--- config.mk ---
export PLATFORM = ihp-sg13g2
export DESIGN_NAME = fir_mac_sequencer
export DESIGN_NICKNAME = d
export VERILOG_FILES = /design/src/rtl/fir_mac_sequencer.sv
export SDC_FILE = /design/constraint.sdc
export NUM_CORES = 1
export LEC_CHECK = 0
export BUFFER_PORTS_ARGS = -buffer_cell sg13g2_buf_4
export CAP_MARGIN = 20
export CORE_MARGIN = 20
export CORE_UTILIZATION = 58
export DETAILED_ROUTE_END_ITERATION = 8
export PLACE_DENSITY = 0.78
export SYNTH_ARGS = -nofsm -noshare
export SYNTH_HDL_FRONTEND = slang
export SYNTH_SLANG_ARGS = --single-unit
--- constraint.sdc ---
create_clock -name clk -period 5.6 [get_ports clk]
set_clock_uncertainty 0.15 [all_clocks]
set_input_delay 0.84 -clock clk [delete_from_list [all_inputs] [get_ports clk]]
set_output_delay 0.84 -clock clk [all_outputs]
set_load 0.005 [all_outputs]
--- src/rtl/fir_mac_sequencer.sv ---
// fir_mac_sequencer
// Time-multiplexed multiply-accumulate engine for the FIR audio filter.
// One sample is captured per strobe into an N_TAPS-deep delay line. The
// engine then walks the tap index from N_TAPS-1 down to 0, one product per
// clock, and publishes one filtered result per sample.
// Optional build macro ROUND_SAT_EN: when defined, the accumulator is
// rounded (add 2^(COEF_W-2), arithmetic shift right by COEF_W-1) and
// saturated to the DATA_W range before it is loaded into result. When left
// undefined, result carries the raw full-precision accumulator.
module fir_mac_sequencer #(
    parameter int N_TAPS = 8,
    parameter int DATA_W = 16,
    parameter int COEF_W = 16,
    parameter int ACC_W  = 35,
    parameter int IDX_W  = 3
) (
    input  logic                     clk,
    input  logic                     reset,
    input  logic                     sample_valid,
    input  logic signed [DATA_W-1:0] sample_in,
    output logic [IDX_W-1:0]         coef_addr,
    input  logic signed [COEF_W-1:0] coef_data,
    output logic                     busy,
    output logic                     result_valid,
    output logic signed [ACC_W-1:0]  result,
    output logic                     overrun
);

    localparam int PROD_W = DATA_W + COEF_W;
    localparam logic [IDX_W-1:0] IDX_LAST = IDX_W'(N_TAPS - 1);
    localparam logic [IDX_W-1:0] IDX_ONE  = IDX_W'(1);

    typedef enum logic [1:0] {
        ST_IDLE = 2'd0,
        ST_MAC  = 2'd1,
        ST_DONE = 2'd2
    } state_t;

    state_t                     state_r;
    logic [IDX_W-1:0]           idx_r;
    logic signed [DATA_W-1:0]   x_r [N_TAPS];
    logic signed [ACC_W-1:0]    acc_r;
    logic signed [ACC_W-1:0]    result_r;
    logic                       busy_r;
    logic                       result_valid_r;
    logic signed [PROD_W-1:0]   prod_s;
    logic signed [ACC_W-1:0]    acc_next_s;

`ifdef ROUND_SAT_EN
    localparam logic signed [ACC_W:0] ROUND_ADD = (ACC_W+1)'(2**(COEF_W-2));
    localparam logic signed [ACC_W:0] SAT_MAX   = (ACC_W+1)'(2**(DATA_W-1) - 1);
    localparam logic signed [ACC_W:0] SAT_MIN   = -((ACC_W+1)'(2**(DATA_W-1)));
`endif

    // Converts the final accumulator into the published result format.
    function automatic logic signed [ACC_W-1:0] fmt_result(input logic signed [ACC_W-1:0] a);
`ifdef ROUND_SAT_EN
        logic signed [ACC_W:0] rnd;
        logic signed [ACC_W:0] sh;
        rnd = (ACC_W+1)'(a) + ROUND_ADD;
        sh  = rnd >>> (COEF_W - 1);
        if (sh > SAT_MAX) begin
            sh = SAT_MAX;
        end else if (sh < SAT_MIN) begin
            sh = SAT_MIN;
        end else begin
            sh = sh;
        end
        return ACC_W'(sh);
`else
        return a;
`endif
    endfunction

    // Product of the current tap and its coefficient, added to the running sum.
    always_comb begin
        prod_s     = PROD_W'(x_r[idx_r]) * PROD_W'(coef_data);
        acc_next_s = acc_r + ACC_W'(prod_s);
    end

    // Sequencer: sample capture, downward tap walk, result publication.
    always_ff @(posedge clk) begin
        if (!reset) begin
            state_r        <= ST_IDLE;
            idx_r          <= IDX_LAST;
            acc_r          <= '0;
            result_r       <= '0;
            busy_r         <= 1'b0;
            result_valid_r <= 1'b0;
            for (int k = 0; k < N_TAPS; k++) begin
                x_r[k] <= '0;
            end
        end else begin
            case (state_r)
                ST_IDLE: begin
                    result_valid_r <= 1'b0;
                    idx_r          <= IDX_LAST;
                    if (sample_valid) begin
                        x_r[0] <= sample_in;
                        for (int k = 1; k < N_TAPS; k++) begin
                            x_r[k] <= x_r[k-1];
                        end
                        acc_r   <= '0;
                        busy_r  <= 1'b1;
                        state_r <= ST_MAC;
                    end else begin
                        busy_r  <= 1'b0;
                        state_r <= ST_IDLE;
                    end
                end
                ST_MAC: begin
                    acc_r <= acc_next_s;
                    if (idx_r == '0) begin
                        // Last tap: the result is ready as DONE becomes visible.
                        result_r       <= fmt_result(acc_next_s);
                        result_valid_r <= 1'b1;
                        state_r        <= ST_DONE;
                    end else begin
                        idx_r   <= idx_r - IDX_ONE;
                        state_r <= ST_MAC;
                    end
                end
                ST_DONE: begin
                    result_valid_r <= 1'b0;
                    busy_r         <= 1'b0;
                    idx_r          <= IDX_LAST;
                    state_r        <= ST_IDLE;
                end
                default: begin
                    result_valid_r <= 1'b0;
                    busy_r         <= 1'b0;
                    idx_r          <= IDX_LAST;
                    state_r        <= ST_IDLE;
                end
            endcase
        end
    end

    assign coef_addr    = idx_r;
    assign busy         = busy_r;
    assign result_valid = result_valid_r;
    assign result       = result_r;
    // A strobe arriving while a sequence runs is flagged in the same cycle;
    // an active reset suppresses the flag.
    assign overrun      = sample_valid & busy_r & reset;

endmodule
**Word-level counts from Yosys, hierarchy flattened**

Memory sizes are Yosys's and may differ from the RTL's. A register that Yosys moved wholly into a read port is not among the register bits.
Cells that the tools add are included.

- Register bits: 77
- Memory bits (writable): 128
- Input bits: 35
- Output and inout port bits: 41
- Memories kept: 1

- Add/subtract/negate cells: 2
- Multipliers: 1
- Eq/ne operators: 2
- Multiplexer cells: 21
- Bitwise operators: 10
- Reduce and logical (&&, ||, !) cells: 6

Memory list:

| memory | words | width | read ports | clocked after Yosys merged registers in | wr ports | line | text |
|---|---|---|---|---|---|---|---|
| x_r | 8 | 16 | 8 | 1 | 8 | 41 | `logic signed [DATA_W-1:0] x_r [N_TAPS];` |

Operators by type and width:

| operator | count |
|---|---|
| 16-bit two-way mux | 8 |
| 35-bit one-hot mux with 2 select lines | 1 |
| 35-bit by 32-bit adder with 35-bit output | 1 |
| 35-bit two-way mux | 1 |
| 16-bit by 16-bit multiplier with 32-bit output | 1 |
| 1-bit OR | 8 |
| 1-bit two-way mux | 6 |
| 3-bit two-way mux | 2 |
| 2-bit AND reduction | 3 |
| 2-bit one-hot mux with 2 select lines | 1 |
| 3-bit zero test | 1 |
| 3-bit by 1-bit subtractor with 3-bit output (second input constant) | 1 |
| 1-bit bitwise AND | 2 |
| 2-bit by 1-bit equality test with 1-bit output (second input constant) | 1 |
| 2-bit zero test | 1 |
| 2-bit two-way mux | 1 |
| 2-bit inequality test (second input constant) | 1 |
| 1-bit one-hot mux with 2 select lines | 1 |
| 2-bit nonzero test | 1 |

**Depth between registers and ports, before layout**

Gate-level depths: netlist of run 1.

- Word-level depth: 5
- Gate-level depth with buffers: 44
- Mapped depth without buffers: 34

**Worst setup path before layout of run 1**

OpenSTA, ideal clock, no wires.

- Kind: input-to-reg
- Start: input coef_data[4]
- End: register acc_r[34]
- Setup time: 0.121 ns
- Arrival time: 5.237 ns
- Required time: 5.329 ns
- Setup slack: 0.092 ns
- Stages: 36
- Buffers on the path: 5
- Path through: buf_1 -> buf_2 -> inv_1 -> nor4_2 -> xnor2_1 -> xnor2_1 -> xor2_1 -> xnor2_1 -> buf_4 -> xnor2_1 -> xnor2_1 -> a21oi_1 -> a221oi_1 -> xnor2_1 -> mux2_2 -> a22oi_1 -> a221oi_1 -> o21ai_1 -> a21o_2 -> nand3_1 -> a221oi_1 -> or3_1 -> buf_8 -> a21oi_2 -> o21ai_1 -> a221oi_1 -> o21ai_1 -> a21oi_2 -> a221oi_1 -> nand2_2 -> buf_4 -> a221oi_1 -> nor4_2 -> o21ai_1 -> nand3_1 -> a21oi_2

- Word-level cells in the longest chain between the ends: 3

RTL lines:

| what | line | text |
|---|---|---|
| from (decl) | 22 | `input logic signed [COEF_W-1:0] coef_data,` |
| 16-bit by 16-bit multiplier with 32-bit output | 77 | `prod_s = PROD_W'(x_r[idx_r]) * PROD_W'(coef_data);` |
| 35-bit by 32-bit adder with 35-bit output | 78 | `acc_next_s = acc_r + ACC_W'(prod_s);` |
| 35-bit one-hot mux with 2 select lines | 94 | `case (state_r)` |
| to (signal assigned) | 112 | `acc_r <= acc_next_s;` |
| to (decl) | 42 | `logic signed [ACC_W-1:0] acc_r;` |

No other way between the ends.
A chain may end at the register's enable or synchronous reset.

==> flow_summary.ini, run 1 <==
[run_status]
run_status = finished with violations
violations = setup timing

[yosys]
syn-cell-area_sq_mm = 0.0465
syn-instance-count = 3793
ys_warn_count = 1
synth-seq-area-share_pct = 21.9
synthesis.area_per_instance_sq_um = 12.3
flops_latches_synth = 208
synth_top_cells_by_area = sg13g2_dfrbpq_1 22%, sg13g2_xnor2_1 14%, sg13g2_nand2_1 7.4%, sg13g2_o21ai_1 6.3%, sg13g2_nor2_1 5.5%
library_cells_used_by_synthesis = 46
ys.flop_type = sg13g2_dfrbpq_1
post-synth-top-area-fraction_pct = 21.9
post-synth-top-area-cell = sg13g2_dfrbpq_1

[timing]
worstMarginPinSlew_ns = 0.423
max-slew-margin-rel_pct = 83.1
whs_ns = 0.146
period_needed_ns = 5.95
postLayoutSetupSlackWorst_ns = -0.353
final.period_utilization_pct = 106
achievable-frequency_mhz = 168
report.final.hold_viol_count = 0
drv_slew = 0
unrepaired_setup_endpoints_after_global_routing = yes
totalNegativeSetupSlack_ns = -2.29
drv_fanout = 0
report.final.setup_viol = 8

[final_layout]
final_nets = 4762
area_growth_syn_to_layout_pct = 18.6
layout-drive-gt1-share_pct = 7.40
num_antenna_cells = 0
post-route-util_pct = 69.7

[clock_tree]
clk_root_buffer_cell = sg13g2_buf_16
clock_tree.htree_level_count = 2
tritoncts_num_sinks = 208
tritoncts_clock_tree = done
insertion_delay_ns = 0.26
ctsLongestPathBuffers = 3
cts-buffers-inserted = 31
cts.clk_slew.worst_paths_ns = 0.02

[detailed_routing]
antenna_violating_nets_post_route = 0
detail_route.iter0.violations = 1955
detail_route.vias_per_cell = 6.01
dr.pass1.iters = 5
wl_microns = 106000
vias = 28400
avgRoutedWirePerCell_microns = 22.4
drt_drc_violations_left = 0

[power]
p_leak_nw = 1810
vdd_ir_drop_max_v = 0.00288
power.density_cell_area_mw_per_mm2 = 83.2
finalPower_mw = 4.59

[global_route]
grt_first_pass_wirelength_microns = 167000
maximum_number_of_pins_on_one_net_before_global_route_repair = 9
overflow = 0
vias_in_the_first_global_route = 26200
grt_usage_pct = 13.0
number_of_antenna_violations_at_the_first_check_in_global_routing = 0

[critical_path]
start_kind = register
crit_type = register to register
cp_data_required_time_ns = 5.57
critPathMaxStageDelay_ns = 0.26
critical_path.slowest_cell = sg13g2_a221oi_1
worstPathMaxFanout = 8
critPathArrivalTime_ns = 5.93
cpMostUsedCell = sg13g2_o21ai_1
critical_path_endpoint_category = register

[floorplan]
placement_rows = 74
n_tap_cell = 0
boundaryPins = 76
die_width_microns = 323
core_region_area_sq_mm = 0.0791
initial_core_util_pct = 58.8
floorplan.die_area_sq_mm = 0.104
dieHeight_microns = 323

[hold_path]
path_category_of_the_worst_min_delay_check = register to register

[placement]
routabilityCongestion = 0.494
io_buf_count = 75
dp_hpwl_microns = 84300

[run]
maxCapViolations = 0
## power by group
group,internal [mW],switching [mW]
registers,2.06,0.0343
clock network,0.857,0.443
logic,0.510,0.681
total,3.43,1.16
## cells by family (layout without fill, tap and decap cells)
family,count (synthesis),after routing,share of synthesized area (%)
xor gates and xnor gates,591,591,18.5
and+or+nand+nor,1335,1335,23.8
DFF,208,208,21.9
other,1,208,0.0156
muxes,77,77,3.83
AOI/OAI and AO/OA,943,943,20.5
buffers and inverters,638,1365,11.5
## critical path: cells and delay by family, from the launching register on
family / cells / cell delay (ns)
buf+inv: 12 / 1.21
xor+xnor: 4 / 0.62
compound gates: 17 / 2.03
flops: 1 / 0.19
mux: 3 / 0.56
simple gates: 9 / 1.06
## routing by layer
layer	global-route usage [%]	routed length, microns	vias to the layer above
Metal1	-	-	14400
Metal2	35.2	56200	12700
Metal3	17.7	40000	1355
Metal4	1.01	9490	6
Metal5	0	14	-
## synthesized netlist by cell type (81+ instances only)
cell             number
sg13g2_a21o_1        81
sg13g2_a21oi_1      259
sg13g2_a22oi_1      234
sg13g2_buf_1        260
sg13g2_dfrbpq_1     208
sg13g2_inv_1        243
sg13g2_nand2_1      475
sg13g2_nand3_1       91
sg13g2_nor2_1       355
sg13g2_o21ai_1      321
sg13g2_xnor2_1      464
sg13g2_xor2_1       127
## worst paths after layout
path | from | end | slack (ns) | cells past startpoint
min | result[0] | result[0] | 0.15 | 2
max reg2reg | register | result[34] | -0.35 | 45
min reg2reg | result[0] | result[0] | 0.15 | 2
max | register | result[34] | -0.35 | 45
## cell usage in the layout (no fill, tap or decap), types with 45 or more instances in the layout
| cell type | instances |
|---|---|
| sg13g2_buf_1 | 851 |
| sg13g2_nand2_1 | 469 |
| sg13g2_xnor2_1 | 464 |
| sg13g2_nor2_1 | 350 |
| sg13g2_o21ai_1 | 321 |
| sg13g2_a21oi_1 | 247 |
| sg13g2_inv_1 | 242 |
| sg13g2_a22oi_1 | 234 |
| sg13g2_tiehi | 208 |
| sg13g2_dfrbpq_1 | 207 |
| sg13g2_xor2_1 | 127 |
| sg13g2_buf_2 | 100 |
| sg13g2_nand3_1 | 91 |
| sg13g2_buf_4 | 89 |
| sg13g2_a21o_1 | 81 |
| sg13g2_and2_1 | 77 |
| sg13g2_nand2b_1 | 66 |
| sg13g2_mux2_1 | 53 |
| sg13g2_or2_1 | 52 |
| sg13g2_nor3_1 | 45 |
## layout make-up
cell class              count  area [sq um]
clock buffers              33          1500
fillers                  4025         23900
inverters                 247          1360
multi-input cells        2946         31100
flip-flops and latches    208         10200
tie cells                 208          1510
repair buffers           1085          9520
## stage by stage
stage | std cells | cell area (sq um) | setup WS (ns)
floorplan | 4000 | 48000 | 0.0916
global placement | 4561 | 52300 | -0.122
detailed placement | 4562 | 52300 | -0.423
CTS | 4719 | 54900 | -0.0541
global route | 4727 | 55100 | -0.739
finish | 4727 | 55100 | -0.353
## flip-flops by register name (all words and copies together), names as in the netlist, named ones only
name          flops
acc_r            35
busy              1
coef_addr         3
result           35
result_valid      1
state_r           2
x_r             128
## timing repair
item / CTS / global route
pin swaps: 73 / 70
resized for setup: 38 / 28
setup endpoints to repair: 8 / 18
hold buffers: 0 / 0
setup buffers: 124 / 35
No activity file was read; power rests on OpenSTA's default activity.
==> run 2, diff against run 1 <==
==> config.mk (replaced) <==
export PLATFORM = ihp-sg13g2
export DESIGN_NAME = fir_mac_sequencer
export DESIGN_NICKNAME = d
export VERILOG_FILES = /design/src/rtl/fir_mac_sequencer.sv
export SDC_FILE = /design/constraint.sdc
export NUM_CORES = 1
export LEC_CHECK = 0
export CAP_MARGIN = 20
export CELL_PAD_IN_SITES_DETAIL_PLACEMENT = 1
export CELL_PAD_IN_SITES_GLOBAL_PLACEMENT = 2
export CORE_MARGIN = 20
export CORE_UTILIZATION = 38
export DETAILED_ROUTE_END_ITERATION = 8
export DONT_BUFFER_PORTS = 1
export PLACE_DENSITY_LB_ADDON = 0.1
export SYNTH_ARGS = -nofsm -noshare
export SYNTH_HDL_FRONTEND = slang
export SYNTH_SLANG_ARGS = --single-unit
==> flow_summary.ini, run 2 (synthesis gave the netlist of run 1 again) <==
[run_status]
run_status = finished with violations
violations = setup timing

[critical_path]
regToRegSetupSlack_ns = -0.35
worst_r2r_endpoint = acc_r[34]
cp_data_required_time_ns = 5.59
critical_path_endpoint_category = register
start_kind = register
worstRegToRegCells = 49
critPathArrivalTime_ns = 5.95
critical_path.slowest_cell = sg13g2_mux4_1
crit_type = register to register
worstPathMaxFanout = 8
timing.critical_path.to = acc_r[34]
cpMostUsedCell = sg13g2_o21ai_1
critPathMaxStageDelay_ns = 0.23

[floorplan]
placement_rows = 91
floorplan.die_area_sq_mm = 0.152
n_tap_cell = 0
core_region_area_sq_mm = 0.120
boundaryPins = 76
initial_core_util_pct = 38.7
die_width_microns = 390
dieHeight_microns = 390

[timing]
achievable-frequency_mhz = 168
report.final.setup_viol = 12
worstMarginPinSlew_ns = 0.539
totalNegativeSetupSlack_ns = -2.93
final.period_utilization_pct = 106
report.final.hold_viol_count = 0
postLayoutSetupSlackWorst_ns = -0.354
max-slew-margin-rel_pct = 78.5
unrepaired_setup_endpoints_after_global_routing = yes
drv_slew = 0
period_needed_ns = 5.95
drv_fanout = 0

[final_layout]
final_common_cell = sg13g2_buf_1
area_growth_syn_to_layout_pct = 20.4
most-common-layout-cells = 975 x sg13g2_buf_1, 464 x sg13g2_xnor2_1, 463 x sg13g2_nand2_1
num_antenna_cells = 0
final_nets = 4873
area_occupied_by_multi_input_gates_sq_mm = 0.0312
layout.filler_cells = 9240
final-seq-area_sq_mm = 0.0102
post-route-util_pct = 46.6
layout-drive-gt1-share_pct = 7.63
largest_register_ffs = 128
finish.cell_count_without_fillers = 4838
largest-register = x_r

[detailed_routing]
metal3WireLength_microns = 50600
antenna_violating_nets_post_route = 0
drt-metal2-wl_microns = 73000
vias = 28600
dr.pass1.iters = 9
highest_layer = Metal5
avgRoutedWirePerCell_microns = 27.0
detail_route.vias_per_cell = 5.92
detailroute.wirelength.metal4_microns = 6750
drt_drc_violations_left = 0
wl_microns = 130000
detail_route.iter0.violations = 1782

[clock_tree]
cts_hold_buffers = 0
clock_tree.htree_level_count = 2
insertion_delay_ns = 0.26
cts.clk_slew.worst_paths_ns = 0.03
ctsLongestPathBuffers = 3
tritoncts_num_sinks = 208
tritoncts_clock_tree = done
cts-buffers-inserted = 31
clk_root_buffer_cell = sg13g2_buf_16

[placement]
numPlacedInstances = 4596
dp_hpwl_microns = 106000
routabilityCongestion = 0.489
io_buf_count = 0

[run]
maxCapViolations = 0

[power]
finalPower_mw = 4.70
power.density_cell_area_mw_per_mm2 = 83.9
p_leak_nw = 3760
vdd_ir_drop_max_v = 0.00621

[global_route]
vias_in_the_first_global_route = 29000
grt_first_pass_wirelength_microns = 201000
maximum_number_of_pins_on_one_net_before_global_route_repair = 41
grt_usage_pct = 10.9
overflow = 0
number_of_antenna_violations_at_the_first_check_in_global_routing = 0

[hold_path]
path_category_of_the_worst_min_delay_check = register to register
-- run 2: layout make-up --
cell class                      count  area share, %
Clock buffer                       33           2.67
Sequential cell                   208           18.2
Tie cell                          208           2.70
Multi-Input combinational cell   2946           55.8
Inverter                          247           2.43
Timing Repair Buffer             1196           18.2
-- run 2: timing repair --
item | 4_1_cts | 5_1_grt
endpoints found under the setup margin | 10 | 24
pin swaps | 92 | 115
setup buffers | 183 | 72
gates resized for setup | 57 | 96
-- run 2: metal layers --
layer   up-vias  track usage (%)
Metal5        -                0
Metal3      868             15.2
Metal2    13100             29.0
Metal4        8            0.831
Metal1    14600                -
-- run 2: how the worst min path moves through the flow --
stage               startpoint          to  slack [ns]  depth (start not counted)
floorplan            result[0]   result[0]        0.13                          2
global route        x_r[5][14]  x_r[6][14]        0.18                          2
finish               x_r[6][7]   x_r[7][7]        0.16                          2
global placement     x_r[6][7]   x_r[7][7]        0.15                          2
detailed placement  x_r[2][11]  x_r[3][11]        0.16                          2
CTS                 x_r[3][10]  x_r[4][10]        0.16                          2
-- run 2: stage by stage --
| step | area [sq um] | worst slack [ns] | hold WS, ns |
|---|---|---|---|
| 2_1_floorplan | 48000 | 0.0916 | 0.126 |
| 3_3_place_gp | 52200 | -0.384 | 0.146 |
| 3_5_place_dp | 52200 | -0.464 | 0.159 |
| 4_1_cts | 55400 | -0.125 | 0.156 |
| 5_1_grt | 56000 | -0.791 | 0.183 |
| 6_report | 56000 | -0.354 | 0.161 |
-- run 2: worst max-delay path: cells and delay by family (launching register included) --
kind            cells  cell delay, ns
compound gates     20            2.29
xor+xnor            3            0.47
buf+inv            15            1.51
flops               1            0.20
mux                 2            0.41
simple gates        9            0.79
-- run 2: power breakdown --
| part | switching (mW) | internal (mW) | total (mW) |
|---|---|---|---|
| sequential | 0.0307 | 2.06 | 2.09 |
| combinational | 0.718 | 0.560 | 1.28 |
| clock | 0.469 | 0.857 | 1.33 |
==> run 3, diff against run 2 <==
--- a/config.mk
+++ b/config.mk
@@ -13,6 +13,7 @@
 export DETAILED_ROUTE_END_ITERATION = 8
 export DONT_BUFFER_PORTS = 1
 export PLACE_DENSITY_LB_ADDON = 0.1
+export REMOVE_ABC_BUFFERS = 1
 export SYNTH_ARGS = -nofsm -noshare
 export SYNTH_HDL_FRONTEND = slang
 export SYNTH_SLANG_ARGS = --single-unit
==> flow_summary.ini, run 3 (synthesis gave the netlist of run 1 again) <==
[run_status]
run_status = finished with violations
violations = setup timing

[final_layout]
largest-register = x_r
largest_register_ffs = 128
most-common-layout-cells = 1056 x sg13g2_buf_1, 464 x sg13g2_xnor2_1, 460 x sg13g2_nand2_1
final_common_cell = sg13g2_buf_1
layout.filler_cells = 9316
area_growth_syn_to_layout_pct = 21.2
layout-drive-gt1-share_pct = 7.32
final_nets = 4927

[detailed_routing]
wl_microns = 129000
dr.pass1.iters = 4
avgRoutedWirePerCell_microns = 26.4
vias = 28600
detail_route.vias_per_cell = 5.84
drt_drc_violations_left = 0
detail_route.iter0.violations = 1450
drt-metal2-wl_microns = 70600
metal3WireLength_microns = 52900
detailroute.wirelength.metal4_microns = 5630
antenna_violating_nets_post_route = 0

[clock_tree]
cts-buffers-inserted = 31
tritoncts_clock_tree = done
cts.clk_slew.worst_paths_ns = 0.03
clk_root_buffer_cell = sg13g2_buf_16
tritoncts_num_sinks = 208
insertion_delay_ns = 0.28
clock_tree.htree_level_count = 2
ctsLongestPathBuffers = 3

[global_route]
grt_usage_pct = 10.6
grt_first_pass_wirelength_microns = 197000
vias_in_the_first_global_route = 28700
number_of_antenna_violations_at_the_first_check_in_global_routing = 0
overflow = 0
maximum_number_of_pins_on_one_net_before_global_route_repair = 41

[critical_path]
path_buf_inv = 48
critPathArrivalTime_ns = 6.50
cp_data_required_time_ns = 5.61
crit_type = register to register
critPathMaxStageDelay_ns = 0.23
regToRegSetupSlack_ns = -0.89
critical_path_endpoint_category = register
start_kind = register
worstPathMaxFanout = 8
cpMostUsedCell = sg13g2_buf_1
worstRegToRegCells = 64
timing.critical_path.max_delay_family = buffers and inverters
critical_path.slowest_cell = sg13g2_xnor2_1
worst_r2r_endpoint = result[7]

[timing]
postLayoutSetupSlackWorst_ns = -0.888
unrepaired_setup_endpoints_after_global_routing = yes
drv_fanout = 0
final.period_utilization_pct = 116
achievable-frequency_mhz = 154
max-slew-margin-rel_pct = 80.3
report.final.hold_viol_count = 0
worstMarginPinSlew_ns = 0.493
whs_ns = 0.154
report.final.setup_viol = 14
drv_slew = 0
period_needed_ns = 6.49

[power]
p_leak_nw = 3710
power.switching_fraction_pct = 25.4
vdd_ir_drop_max_v = 0.00257
net-switching-power_mw = 1.17
power.sequential.fraction_pct = 45.4
share_clk_of_total_power_pct = 29.2
p_int_mw = 3.42
power_frac_comb_pct = 25.4
power.density_cell_area_mw_per_mm2 = 81.6
finalPower_mw = 4.60

[hold_path]
timing.hold.worst_path_depth = 2
min-delay-start = x_r[0][13]
end_point_of_the_worst_hold_path = x_r[1][13]
path_category_of_the_worst_min_delay_check = register to register

[floorplan]
die_width_microns = 390
n_tap_cell = 0
placement_rows = 91
floorplan.die_area_sq_mm = 0.152
core_region_area_sq_mm = 0.120
dieHeight_microns = 390
boundaryPins = 76
initial_core_util_pct = 38.7

[placement]
routabilityCongestion = 0.491
dp_hpwl_microns = 104000
io_buf_count = 0

[run]
maxCapViolations = 0
-- run 3: stage by stage --
stage                     TNS, ns  instances  worst slack, ns  instance area, sq um  util (%)
final                       -5.44       4893           -0.888                 56300      46.9
after global routing       -12.57       4892            -1.27                 56300      46.9
after CTS                   -2.40       4803           -0.330                 55300      46.0
after detailed placement    -3.44       4676           -0.618                 52800      43.9
after global placement      -2.33       4676           -0.432                 52800      43.9
after floorplan             -7.27       3609           -0.882                 44000         -
-- run 3: layout make-up --
| cell class | instances | area (sq um) | area share [%] |
|---|---|---|---|
| Antenna cell | 1 | 5.44 | 0.00966 |
| Timing Repair Buffer | 1250 | 10500 | 18.7 |
| Tie cell | 208 | 1510 | 2.68 |
| Sequential cell | 208 | 10200 | 18.1 |
| Clock buffer | 33 | 1500 | 2.66 |
| Multi-Input combinational cell | 2946 | 31300 | 55.5 |
| Inverter | 247 | 1360 | 2.41 |
-- run 3: power groups by stage --
stage / Clock, mW / Sequential [mW] / Combinational (mW)
final: 1.34 / 2.09 / 1.17
after floorplan: 0 / 2.11 / 0.697
after detailed placement: 0 / 2.11 / 1.07
after CTS: 1.36 / 2.09 / 1.13
after global routing: 1.42 / 2.09 / 1.30
after global placement: 0 / 2.10 / 1.02
-- run 3: tightest hold or removal path, cell delays in order (launching register included) --
cell and delay (ns):
sg13g2_dfrbpq_1 0.19, sg13g2_a22oi_1 0.07, sg13g2_inv_1 0.03
-- run 3: per-layer routing --
metal   global-route usage (%)  part of all wire [%]  vias to the layer above
Metal5                       0                     0                        -
Metal2                    27.3                    55                    13100
Metal3                    15.8                    41                      724
Metal1                       -                     -                    14700
Metal4                   0.497                   4.4                        0
-- run 3: timing repair --
action | 4_1_cts | 5_1_grt
hold buffers | 0 | 0
pin swaps | 127 | 113
setup buffers | 94 | 110
resized for setup | 67 | 72
setup endpoints to repair | 10 | 16
-- run 3: worst max path at each step --
| stage | from | slack [ns] | cells after the start | endpoint |
|---|---|---|---|---|
| global route | register | -1.27 | 64 | result[7] |
| floorplan | register | -0.88 | 34 | acc_r[34] |
| finish | register | -0.89 | 64 | result[7] |
| CTS | register | -0.33 | 44 | acc_r[34] |
| global placement | coef_data[0] | -0.43 | 40 | acc_r[34] |
| detailed placement | coef_data[0] | -0.62 | 40 | acc_r[34] |
